`config.mk`:
```
export PLATFORM = ihp-sg13g2
export DESIGN_NAME = demux_1to2
export DESIGN_NICKNAME = d
export VERILOG_FILES = /design/src/rtl/demux_1to2.sv
export SDC_FILE = /design/constraint.sdc
export NUM_CORES = 1
export LEC_CHECK = 0
export BUFFER_PORTS_ARGS = -buffer_cell sg13g2_buf_2
export CAP_MARGIN = 20
export CORE_MARGIN = 17
export CORE_UTILIZATION = 24
export CTS_CLUSTER_SIZE = 8
export DETAILED_ROUTE_END_ITERATION = 7
export GPL_TIMING_DRIVEN = 0
export RECOVER_POWER = 100
export SYNTH_ARGS = -nofsm -noshare
export SYNTH_HDL_FRONTEND = slang
export SYNTH_SLANG_ARGS = --single-unit
```
`constraint.sdc`:
```
create_clock -name clk -period 2.09 [get_ports clk]
set_input_delay 0.3135 -clock clk [delete_from_list [all_inputs] [get_ports clk]]
set_output_delay 0.3135 -clock clk [all_outputs]
set_load 0.02 [all_outputs]
```
`src/rtl/demux_1to2.sv`:
```
// 1-to-2 demultiplexer with registered outputs, per-channel valid flags and
// saturating per-channel transfer counters.
//
// Optional build macro: DEMUX_COMB_BYPASS_EN
//   Defined   : d0/d1 are driven combinationally from y/sel with zero latency
//               and are not reset. Valid flags and counters stay registered.
//   Undefined : d0/d1 are registered with exactly one cycle of latency.
module demux_1to2 #(
    parameter int unsigned WIDTH = 1,
    parameter int unsigned CNT_W = 16
) (
    input  logic             clk,
    input  logic             rst,
    input  logic [WIDTH-1:0] y,
    input  logic             sel,
    input  logic             in_valid,
    input  logic             clear_cnt,
    output logic [WIDTH-1:0] d0,
    output logic [WIDTH-1:0] d1,
    output logic             d0_valid,
    output logic             d1_valid,
    output logic [CNT_W-1:0] cnt0,
    output logic [CNT_W-1:0] cnt1
);

    // All-ones is the saturation ceiling of each counter.
    localparam logic [CNT_W-1:0] CntMax = {CNT_W{1'b1}};

    // ------------------------------------------------------------------
    // Valid flags
    // ------------------------------------------------------------------
    logic d0_valid_d, d0_valid_q;
    logic d1_valid_d, d1_valid_q;

    // A transfer is flagged on exactly the channel sel points to.
    always_comb begin
        d0_valid_d = in_valid & ~sel;
        d1_valid_d = in_valid & sel;
    end

    // Valid flag state, cleared asynchronously.
    always_ff @(posedge clk or posedge rst) begin
        if (rst) begin
            d0_valid_q <= 1'b0;
            d1_valid_q <= 1'b0;
        end else begin
            d0_valid_q <= d0_valid_d;
            d1_valid_q <= d1_valid_d;
        end
    end

    assign d0_valid = d0_valid_q;
    assign d1_valid = d1_valid_q;

    // ------------------------------------------------------------------
    // Transfer counters
    // ------------------------------------------------------------------
    logic [CNT_W-1:0] cnt0_d, cnt0_q;
    logic [CNT_W-1:0] cnt1_d, cnt1_q;

    // Clear wins over a same-cycle increment; increments stick at CntMax.
    always_comb begin
        cnt0_d = cnt0_q;
        cnt1_d = cnt1_q;
        if (clear_cnt) begin
            cnt0_d = '0;
            cnt1_d = '0;
        end else begin
            if (d0_valid_d && (cnt0_q != CntMax)) begin
                cnt0_d = cnt0_q + 1'b1;
            end
            if (d1_valid_d && (cnt1_q != CntMax)) begin
                cnt1_d = cnt1_q + 1'b1;
            end
        end
    end

    // Counter state, cleared asynchronously.
    always_ff @(posedge clk or posedge rst) begin
        if (rst) begin
            cnt0_q <= '0;
            cnt1_q <= '0;
        end else begin
            cnt0_q <= cnt0_d;
            cnt1_q <= cnt1_d;
        end
    end

    assign cnt0 = cnt0_q;
    assign cnt1 = cnt1_q;

    // ------------------------------------------------------------------
    // Data path
    // ------------------------------------------------------------------
    logic [WIDTH-1:0] d0_d;
    logic [WIDTH-1:0] d1_d;

    // Route y to the selected channel; the other channel is forced to zero.
    // Routing ignores in_valid.
    always_comb begin
        d0_d = sel ? '0 : y;
        d1_d = sel ? y : '0;
    end

`ifdef DEMUX_COMB_BYPASS_EN
    // Zero-latency data path, deliberately outside reset control.
    assign d0 = d0_d;
    assign d1 = d1_d;
`else
    logic [WIDTH-1:0] d0_q;
    logic [WIDTH-1:0] d1_q;

    // Registered data path; reset drops any in-flight word.
    always_ff @(posedge clk or posedge rst) begin
        if (rst) begin
            d0_q <= '0;
            d1_q <= '0;
        end else begin
            d0_q <= d0_d;
            d1_q <= d1_d;
        end
    end

    assign d0 = d0_q;
    assign d1 = d1_q;
`endif

endmodule

```
* After elaboration in Yosys (flattened, before gate mapping)
Index checks and enable logic that the tools add are counted. Widths: inputs -> output; s select.
Word-level totals: flip-flop bits (word level) 36, latch bits 0, memory bits (writable) 0, bits in read-only memories 0, bits of input ports 6, output and inout port bits 36, logic and storage cells 23, memories kept 0
Cells by class: $add $sub $neg 2, $mul 0, divide/modulo/power cells 0, $lt $le $gt $ge 0, eq/ne operators 2, shift-type cells 0, mux-type cells 6, bitwise logic cells 3, reduce and logical (&&, ||, !) cells 4
Operators by type and width (count):
- $mux 16 | 4
- $add 16x1->16 const B | 2
- $ne 16x16->1 const B | 2
- $reduce_bool 2->1 | 2
- $and 1x1->1 | 2
- $logic_and 1x1->1 | 2
- $mux 1 | 2
- $not 1->1 | 1

* Longest topological paths before layout
Gate-level depths: netlist (run 1).
depth in word-level cells 5, gate-level depth with buffers 6, mapped depth without buffers 4

* Worst setup path after synthesis (run 1)
OpenSTA, ideal clock, no wires.
kind reg-to-reg, start register cnt0_q[2] (netlist: cnt0[2]), end register cnt0_q[13] (netlist: cnt0[13]), library setup time 0.122 ns, arrival time 1.085 ns, required time 1.968 ns, setup slack 0.884 ns, stages on the path, launching flop included 5, buffers on the path 0, clock period less this slack 1.206 ns, cell sequence dfrbpq_1 > nand4_1 > nor4_2 > and4_1 > mux2_1
Between the ends: longest elaborated chain between the ends 3, elaborated cells between the ends (all ways) 6, classes of those cells 1 x add/sub; 1 x eq/ne; 2 x mux; 2 x reduce/logical
RTL lines:
- start: declaration | line 58 | logic [CNT_W-1:0] cnt0_d, cnt0_q;
- start signal: assignment | line 84 | cnt0_q <= cnt0_d;
- $add 16x1->16 / $ne 16x16->1 (equally long branches) | line 70, 69
- $mux 16 / $logic_and 1x1->1 (equally long branches) | line 69 | if (d0_valid_d && (cnt0_q != CntMax)) begin
- $mux 16 / $reduce_bool 2->1 (equally long branches)
Parallel ways exist; a longest one is shown, timed or not. The select of a mux whose other input is x is not followed. A chain may end at the register's enable or synchronous reset.

* Final worst setup path (run 1)
start register cnt1_q[2] (netlist: cnt1[2]), end register cnt1_q[12] (netlist: cnt1[12])
Between the ends: longest elaborated chain between the ends 3, elaborated cells between the ends (all ways) 6, classes of those cells 1 x add/sub; 1 x eq/ne; 2 x mux; 2 x reduce/logical
RTL lines:
- start: declaration | line 59 | logic [CNT_W-1:0] cnt1_d, cnt1_q;
- start signal: assignment | line 85 | cnt1_q <= cnt1_d;
- $add 16x1->16 / $ne 16x16->1 (equally long branches) | line 73, 72
- $mux 16 / $logic_and 1x1->1 (equally long branches) | line 72 | if (d1_valid_d && (cnt1_q != CntMax)) begin
- $mux 16 / $reduce_bool 2->1 (equally long branches)
Parallel ways exist; a longest one is shown, timed or not. The select of a mux whose other input is x is not followed.

==> metrics.yaml, run 1 <==
synth:
  syn_avg_cell_area_sq_um: 17.0
  synthTopCellsByArea: "dfrbpq_1, a21oi_1, nor3_1, mux2_1, nor2b_1"
  yosysTopAreaCell: "dfrbpq_1"
  synth.distinct_cells: 26
  ys_seq_elements: 36
  yosysTopAreaCellShare_pct: 52.6
  syn-cell-area_sq_um: 3350
  syn_inst: 197
  synth_ff_type: "dfrbpq_1"
  synth_common_cells: "dfrbpq_1, a21oi_1, nor3_1, nor2_1, nor2b_1"
  syn-num-nets: 203
  ys_warn_count: 1
  yosysMostFrequentCell: "dfrbpq_1"
  yosysSeqAreaShare_pct: 52.6
final_layout:
  n_fill_cell: 916
  syn_to_final_growth_pct: 14.5
  layout.nets: 265
  fin_cells: 261
  antennaDiodeCount: 0
  layout-drive-gt1-share_pct: 5.36
power_and_ir_drop:
  p_total_w: 0.00131
  p_leak_nw: 601
  ir_drop_v: 0.00290
  p_per_area_nw_per_um2: 343
critical_path:
  r2r_start: "cnt1[2]"
  slowest_stage: "nor4_1"
  critPathBufInv: 1
  path_max_fanout: 8
  r2r_cells: 5
  crit_chain: "buf_1, nand4_1, nor4_1, and3_1, mux2_1"
  crit_path_end_kind: "register"
  rr_endpoint: "cnt1[12]"
  critPathLaunchType: "register"
  worstPathRequired_ns: 2.20
  critical_path_class: "reg -> reg"
  arrival_ns: 1.66
  reg2reg_setup_slack_ns: 0.54
  cpPeakStageDelay_ns: 0.46
  crit_family: "simple AND/OR/NAND/NOR gates"
detailed_routing:
  wl_um: 6930
  detail-route-antenna-nets: 0
  drt_iter0_drc: 104
  vias: 1604
  wire_per_inst_um: 26.6
  drt_pass1_iterations: 4
  wl_metal3_um: 3210
  drcViolationCount: 0
  dr_wl_metal4_um: 101
  avgViaCountPerCell: 6.15
  drt-metal2-wl_um: 3630
placement:
  gp_congestion: 0.490
  placed_cells: 248
  dp_slack_ns: 0.630
  io_buffer_count: 40
  hpwl_um: 5350
clock_tree:
  post-cts-setup-buffers: 0
  postCtsHoldBufs: 0
  cts.clk_slew.worst_paths_ns: 0.04
  cts_resized: 0
  cts.sinks: 36
  ctsHtreeMaxLevel: 3
  numCtsBuffers: 9
  cts_buffer_depth: 2
  clockRootBuffer: "buf_4"
  clk_latency_ns: 0.23
  cts_tree: "built"
die:
  core_area_sq_um: 13300
  die_w_um: 152
  chipHeight_um: 152
  start_util_pct: 25.1
  tapCellCount: 0
  die-area_sq_um: 23200
  ioPinCount: 42
  rows: 30
timing:
  hold_violations: 0
  fanout_violations: 0
  rsz0062_at_grt: "false"
  period_needed_ns: 1.55
  fin_ws_ns: 0.540
  relSlewSlack_pct: 74.6
  period_share_pct: 74.2
  setup_tns_ns: 0
  setup_violations: 0
  fmax_ghz: 0.645
  skew_ns: 0.00548
  maxSlewViolCount: 0
  whs_ns: 0.240
  tightestPinTransition_ns: 0.636
worst_hold_path:
  whs_path_depth: 2
  holdPathEnd: "d0"
  worstHoldStart: "y"
  hold_path.class: "in -> reg"
flow_run:
  cap_violations: 0
global_routing:
  antenna_found_initial: 0
  grt_max_degree: 9
  grt_pass1_vias: 1652
  grt_overflow_total: 0
  grt.total_usage_pct: 4.27
  grt_pass1_wl_um: 11000
status:
  status: "finished clean"
## routing by layer
layer | part of all wire (%) | track usage [%]
Metal5 | 0 | 0
Metal4 | 1.5 | 0
Metal3 | 46 | 7.21
Metal2 | 52 | 10.2
## where the power goes
group	internal (W)	switching (W)
registers	0.000937	0.00000399
logic	0.0000126	0.0000322
clock network	0.000163	0.000165
## registers in the layout, summed over array words and instances, names as in the netlist
signal and cells:
cnt0 16, d1 1, cnt1 16, d1_valid 1, d0 1, d0_valid 1
## through the flow
stage	area (sq um)	utilization, %
floorplan	3350	-
global placement	3710	27.9
detailed placement	3790	28.4
CTS	3950	29.6
global route	3840	28.8
finish	3840	28.8
## worst max-delay path by stage
stage / endpoint / cells after the start / startpoint
finish: cnt1[12] / 5 / cnt1[2]
global route: cnt1[12] / 5 / cnt1[2]
CTS: cnt1[12] / 5 / cnt1[2]
detailed placement: cnt1[12] / 5 / sel
global placement: cnt1[10] / 2 / rst
floorplan: cnt0[13] / 4 / cnt0[2]
## worst reg2reg max path, stage by stage, from the launching register on
cell and delay, ns:
dfrbpq_1 0.19, buf_1 0.15, nand4_1 0.23, nor4_1 0.46
and3_1 0.25, mux2_1 0.16
## logic make-up after synthesis
family | Yosys count | share of synthesized area, %
and+or+nand+nor | 105 | 31.0
buffers and inverters | 17 | 3.14
AOI/OAI and AO/OA | 30 | 8.39
DFF | 36 | 52.6
muxes | 9 | 4.87
## layout make-up
| class | count | area (sq um) | share of cell area (%) |
|---|---|---|---|
| sequential | 36 | 1760 | 46.0 |
| multi-input combinational | 144 | 1440 | 37.5 |
| timing repair buffer | 51 | 376 | 9.79 |
| clock buffer | 9 | 131 | 3.41 |
| inverter | 10 | 54.4 | 1.42 |
| buffer | 7 | 50.8 | 1.32 |
| clock inverter | 4 | 21.8 | 0.568 |
## cells in the final DEF (no fill, tap or decap), types with 2 or more instances in the layout
master / n
and4_1: 6
nand4_1: 10
nor2b_1: 17
inv_1: 14
and2_1: 4
o21ai_1: 5
buf_4: 9
nand2_1: 9
nor3_1: 19
and3_1: 3
buf_2: 3
or2_1: 2
buf_1: 55
nor4_1: 5
a21oi_1: 23
nand3_1: 5
mux2_1: 9
nand2b_1: 2
dfrbpq_1: 36
nor2_1: 18
Power figures use the tool's default switching activity.
==> run 2: changes to the inputs <==
Clock period 2.09 ns to 1.4 ns, I/O delays scaled along.
==> run 2 against run 1 <==
Cell count grew 3.1%. Clock skew is essentially flat. Critical path depth grew 2. Via count grew 1.9%. Maximum frequency grew 20%. Global-route usage is the same.
==> metrics.yaml, run 2 (synthesized netlist as in run 1, its figures left out) <==
placement:
  io_buffer_count: 40  # unchanged
  hpwl_um: 5350  # unchanged
  gp_congestion: 0.490  # unchanged
  placed_cells: 248  # unchanged
  placed_area_sq_um: 3790  # unchanged
  dp_slack_ns: 0.0331  # was 0.630 ns
timing:
  tightestPinTransition_ns: 0.345  # was 0.636 ns
  fanout_violations: 0  # unchanged
  setup_tns_ns: 0  # unchanged
  rsz0062_at_grt: "false"  # unchanged
  period_share_pct: 92.1  # was 74.2%
  skew_ns: 0.00574  # was 0.00548 ns
  hold_violations: 0  # unchanged
  period_needed_ns: 1.29  # was 1.55 ns
  maxSlewViolCount: 0  # unchanged
  fin_ws_ns: 0.111  # was 0.540 ns
  relSlewSlack_pct: 86.2  # was 74.6%
  setup_violations: 0  # unchanged
  fmax_ghz: 0.776  # was 0.645 GHz
status:
  status: "finished clean"  # unchanged
global_routing:
  grt_pass1_vias: 1652  # unchanged
  grt_overflow_total: 0  # unchanged
  antenna_found_initial: 0  # unchanged
  grt.total_usage_pct: 4.27  # unchanged
  grt_pass1_wl_um: 11000  # unchanged
  grt_max_degree: 9  # unchanged
critical_path:
  cpPeakStageDelay_ns: 0.19  # was 0.46 ns
  crit_path_end_kind: "register"  # unchanged
  path_max_fanout: 8  # unchanged
  arrival_ns: 1.40  # was 1.66 ns
  worstPathRequired_ns: 1.51  # was 2.20 ns
  crit_chain: "buf_1, nand4_1, buf_4, nor4_2, buf_1, and3_1, mux2_1"  # was buf_1, nand4_1, nor4_1, and3_1, mux2_1
  cpMostUsedCell: "buf_1"
  crit_end: "cnt1[12]"  # unchanged
  critPathLaunchType: "register"  # unchanged
  slowest_stage: "dfrbpq_1"  # was nor4_1
  rr_endpoint: "cnt1[12]"  # unchanged
  r2r_cells: 7  # was 5
  critPathLaunch: "cnt1[2]"  # unchanged
  r2r_start: "cnt1[2]"  # unchanged
  critical_path_class: "reg -> reg"  # unchanged
  reg2reg_setup_slack_ns: 0.11  # was 0.54 ns
clock_tree:
  numCtsBuffers: 9  # unchanged
  cts.sinks: 36  # unchanged
  cts.clk_slew.worst_paths_ns: 0.04  # about the same
  cts_resized: 0  # unchanged
  clockRootBuffer: "buf_4"  # unchanged
  ctsHtreeMaxLevel: 3  # unchanged
  clk_latency_ns: 0.23  # about the same
  cts_buffer_depth: 2  # unchanged
  cts_tree: "built"  # unchanged
die:
  ioPinCount: 42  # unchanged
  tapCellCount: 0  # unchanged
  core_area_sq_um: 13300  # unchanged
  die_w_um: 152  # unchanged
  die-area_sq_um: 23200  # unchanged
  rows: 30  # unchanged
  start_util_pct: 25.1  # unchanged
  chipHeight_um: 152  # unchanged
final_layout:
  layout-drive-gt1-share_pct: 7.06  # was 5.36%
  antennaDiodeCount: 0  # unchanged
  final_cell_mix: "buf_1, dfrbpq_1, a21oi_1"  # unchanged
  layout.nets: 273  # was 265
  final_common_cell: "buf_1"  # unchanged
  syn_to_final_growth_pct: 17.7  # was 14.5%
  n_fill_cell: 914  # was 916
  design_area_sq_um: 3940  # was 3840 sq um
  fin_cells: 269  # was 261
power_and_ir_drop:
  switching_power_w: 0.000300  # was 0.000201 W
  p_seq_share_pct: 71.6  # about the same
  power_frac_comb_pct: 3.4  # about the same
  p_clk_share_pct: 25.0  # about the same
  p_int_w: 0.00166  # was 0.00111 W
  netSwitchingFraction_pct: 15.3  # about the same
  ir_drop_v: 0.00434  # was 0.00290 V
  p_per_area_nw_per_um2: 498  # was 343 nW/um^2
  p_leak_nw: 595  # was 601 nW
detailed_routing:
  detail-route-antenna-nets: 0  # unchanged
  drcViolationCount: 0  # unchanged
  drt-metal2-wl_um: 3740  # was 3630 um
  drt_pass1_iterations: 4  # unchanged
  dr_wl_metal4_um: 93  # was 101 um
  avgViaCountPerCell: 6.08  # was 6.15
  wl_um: 7060  # was 6930 um
  vias: 1635  # was 1604
  wire_per_inst_um: 26.2  # was 26.6 um
  wl_metal3_um: 3220  # was 3210 um
  drt_iter0_drc: 108  # was 104
flow_run:
  cap_violations: 0  # unchanged
worst_hold_path:
  hold_path.class: "in -> reg"  # unchanged
run 2: stage by stage:
step	hold slack, ns	util (%)	power, W
CTS	0.124	29.6	0.00199
global placement	0.296	27.9	0.00149
finish	0.138	29.6	0.00196
detailed placement	0.299	28.4	0.00149
global route	0.105	29.6	0.00204
floorplan	0.263	-	0.00146
run 2: power groups by stage:
stage          Clock [W]  Combinational, W  Sequential (W)
6_report        0.000491         0.0000669         0.00141
5_1_grt         0.000556         0.0000768         0.00140
4_1_cts         0.000514         0.0000719         0.00140
3_5_place_dp           0         0.0000716         0.00142
3_3_place_gp           0         0.0000638         0.00142
2_1_floorplan          0         0.0000305         0.00143
run 2: final cells by class:
cell class,count,area [sq um],share of cell area (%)
Buffer,7,50.8,1.29
Multi-Input combinational cell,144,1480,37.6
Timing Repair Buffer,59,441,11.2
Sequential cell,36,1760,44.7
Inverter,10,54.4,1.38
Clock inverter,4,21.8,0.552
Clock buffer,9,131,3.31
run 2: worst min path at each step:
stage | endpoint | start | slack [ns] | cells past startpoint
4_1_cts | d0 | y | 0.12 | 2
6_report | d0 | y | 0.14 | 2
2_1_floorplan | d0 | sel | 0.26 | 1
3_3_place_gp | cnt0[15] | cnt0[15] | 0.30 | 2
3_5_place_dp | cnt0[9] | cnt0[9] | 0.30 | 2
5_1_grt | d0 | y | 0.10 | 2
run 2: routing by layer:
layer   GRT usage (%)  part of all wire (%)
Metal2           10.2                    53
Metal3           7.21                    46
Metal4              0                   1.3
Metal5              0                     0
run 2: critical path: cells and delay by family, from the launching register on:
kind | cells | cell delay [ns]
and+or+nand+nor | 3 | 0.40
buffers and inverters | 3 | 0.43
DFF | 1 | 0.19
muxes | 1 | 0.16
run 2: repair_timing:
| action | 4_1_cts | 5_1_grt |
|---|---|---|
| setup buffers | 0 | 8 |
| hold endpoints to repair | 0 | 0 |
| hold buffers | 0 | 0 |
| endpoints found under the setup margin | 0 | 7 |
==> run 3: changes to the inputs <==
Settings changed: BUFFER_PORTS_ARGS -buffer_cell sg13g2_buf_2 to unset, DONT_BUFFER_PORTS set to 1.
==> run 3 against run 2 <==
Global-route usage decreased by 0.22 points. Via count decreased by 6.6%. Clock power about the same. Die area unchanged. Critical path type unchanged. Largest power group unchanged. Cell count decreased by 13%.
==> metrics.yaml, run 3 (synthesized netlist as in run 1, its figures left out) <==
placement:
  io_buffer_count: 0  # was 40
  gp_congestion: 0.481  # was 0.490
  hpwl_um: 5120  # was 5350 um
critical_path:
  critPathLaunch: "cnt0[2]"  # was cnt1[2]
  slowest_stage: "dfrbpq_1"  # unchanged
  crit_path_end_kind: "register"  # unchanged
  rr_endpoint: "cnt0[13]"  # was cnt1[12]
  critical_path_class: "reg -> reg"  # unchanged
  crit_chain: "nand4_1, nor4_2, buf_2, and4_1, mux2_1"  # was buf_1, nand4_1, buf_4, nor4_2, buf_1, and3_1, mux2_1
  arrival_ns: 1.45  # was 1.40 ns
  reg2reg_setup_slack_ns: 0.07  # was 0.11 ns
  cpPeakStageDelay_ns: 0.30  # was 0.19 ns
  critPathLaunchType: "register"  # unchanged
  path_max_fanout: 7  # was 8
  worstPathRequired_ns: 1.51  # about the same
  crit_end: "cnt0[13]"  # was cnt1[12]
  r2r_cells: 5  # was 7
  r2r_start: "cnt0[2]"  # was cnt1[2]
clock_tree:
  clk_latency_ns: 0.23  # about the same
  clockRootBuffer: "buf_4"  # unchanged
  cts.clk_slew.worst_paths_ns: 0.04  # about the same
  cts.sinks: 36  # unchanged
  cts_buffer_depth: 2  # unchanged
  numCtsBuffers: 9  # unchanged
  ctsHtreeMaxLevel: 3  # unchanged
  cts_tree: "built"  # unchanged
flow_run:
  cap_violations: 0  # unchanged
global_routing:
  grt_pass1_wl_um: 9990  # was 11000 um
  antenna_found_initial: 0  # unchanged
  grt_max_degree: 10  # was 9
  grt.total_usage_pct: 4.05  # was 4.27%
  grt_overflow_total: 0  # unchanged
  grt_pass1_vias: 1403  # was 1652
status:
  status: "finished clean"  # unchanged
power_and_ir_drop:
  p_per_area_nw_per_um2: 530  # was 498 nW/um^2
  p_leak_nw: 614  # was 595 nW
  ir_drop_v: 0.00479  # was 0.00434 V
worst_hold_path:
  hold_path.class: "in -> reg"  # unchanged
final_layout:
  final_common_cell: "dfrbpq_1"  # was buf_1
  layout.nets: 237  # was 273
  final_cell_mix: "dfrbpq_1, buf_1, a21oi_1"  # was buf_1, dfrbpq_1, a21oi_1
  syn_to_final_growth_pct: 10.2  # was 17.7%
  layout-drive-gt1-share_pct: 8.15  # was 7.06%
  antennaDiodeCount: 0  # unchanged
  n_fill_cell: 890  # was 914
die:
  tapCellCount: 0  # unchanged
  chipHeight_um: 152  # unchanged
  ioPinCount: 42  # unchanged
  die-area_sq_um: 23200  # unchanged
  die_w_um: 152  # unchanged
  core_area_sq_um: 13300  # unchanged
  rows: 30  # unchanged
  start_util_pct: 25.1  # unchanged
timing:
  fmax_ghz: 0.751  # was 0.776 GHz
  relSlewSlack_pct: 89.9  # was 86.2%
  period_needed_ns: 1.33  # was 1.29 ns
  setup_violations: 0  # unchanged
  maxSlewViolCount: 0  # unchanged
  period_share_pct: 95.1  # was 92.1%
  skew_ns: 0.00586  # was 0.00574 ns
  setup_tns_ns: 0  # unchanged
  hold_violations: 0  # unchanged
  whs_ns: 0.0565  # was 0.138 ns
  tightestPinTransition_ns: 0.253  # was 0.345 ns
  fanout_violations: 0  # unchanged
detailed_routing:
  detail-route-antenna-nets: 0  # unchanged
  drt_pass1_iterations: 4  # unchanged
  drcViolationCount: 0  # unchanged
  wire_per_inst_um: 29.7  # was 26.2 um
  vias: 1527  # was 1635
  drt_iter0_drc: 111  # was 108
  avgViaCountPerCell: 6.55  # was 6.08
  wl_um: 6930  # was 7060 um
==> run 3: cell types whose count changed in the layout (fill, tap and decap cells not counted), sizes merged <==
| cell | delta |
|---|---|
| buf | -37 |
| dlygate4sd3 | +1 |
==> run 3: layer usage <==
layer | GRT usage, % | routed length, um
Metal5 | 0 | 0
Metal3 | 6.66 | 3170
Metal4 | 0 | 109
Metal2 | 9.93 | 3650
==> run 3: critical path: cells and delay by family (launching register included) <==
family	cells	cell delay, ns
mux	1	0.16
simple gates	3	0.60
buf+inv	1	0.14
flops	1	0.30
==> run 3: power by group <==
group	internal (W)	total (W)	switching, W
registers	0.00140	0.00141	0.0000146
logic	0.0000148	0.0000498	0.0000350
clock network	0.000244	0.000493	0.000249
total	0.00166	0.00196	0.000298
==> run 3: final cells by class <==
class / count / area, sq um / share of cell area, %
buffer: 7 / 50.8 / 1.38
clock buffer: 9 / 131 / 3.54
clock inverter: 4 / 21.8 / 0.590
inverter: 10 / 54.4 / 1.47
multi-input combinational: 144 / 1480 / 40.1
sequential: 36 / 1760 / 47.8
timing repair buffer: 23 / 189 / 5.11
==> run 3: worst min-delay path by stage <==
stage	endpoint	start	cells after the start
finish	d0_valid	sel	1
global route	d0	y	1
CTS	d0	sel	1
detailed placement	d0	sel	1
global placement	d0	sel	1
floorplan	d0	sel	1
==> run 3: repair_timing <==
action | 4_1_cts | 5_1_grt
setup endpoints to repair | 1 | 21
resized for setup | 0 | 0
setup buffers | 0 | 11
hold buffers | 0 | 1
pin swaps | 1 | 6
endpoints found under the hold margin | 0 | 1
==> run 3: stage by stage <==
stage          util, %  setup WS (ns)  std cells  total power, W  cell area [sq um]
6_report          27.7         0.0686        233         0.00196               3690
2_1_floorplan        -          0.194        197         0.00146               3350
3_5_place_dp      25.7         0.0114        208         0.00148               3430
4_1_cts           26.9        0.00268        221         0.00198               3580
3_3_place_gp      25.1        0.00985        197         0.00147               3350
5_1_grt           27.7        -0.0102        233         0.00202               3690
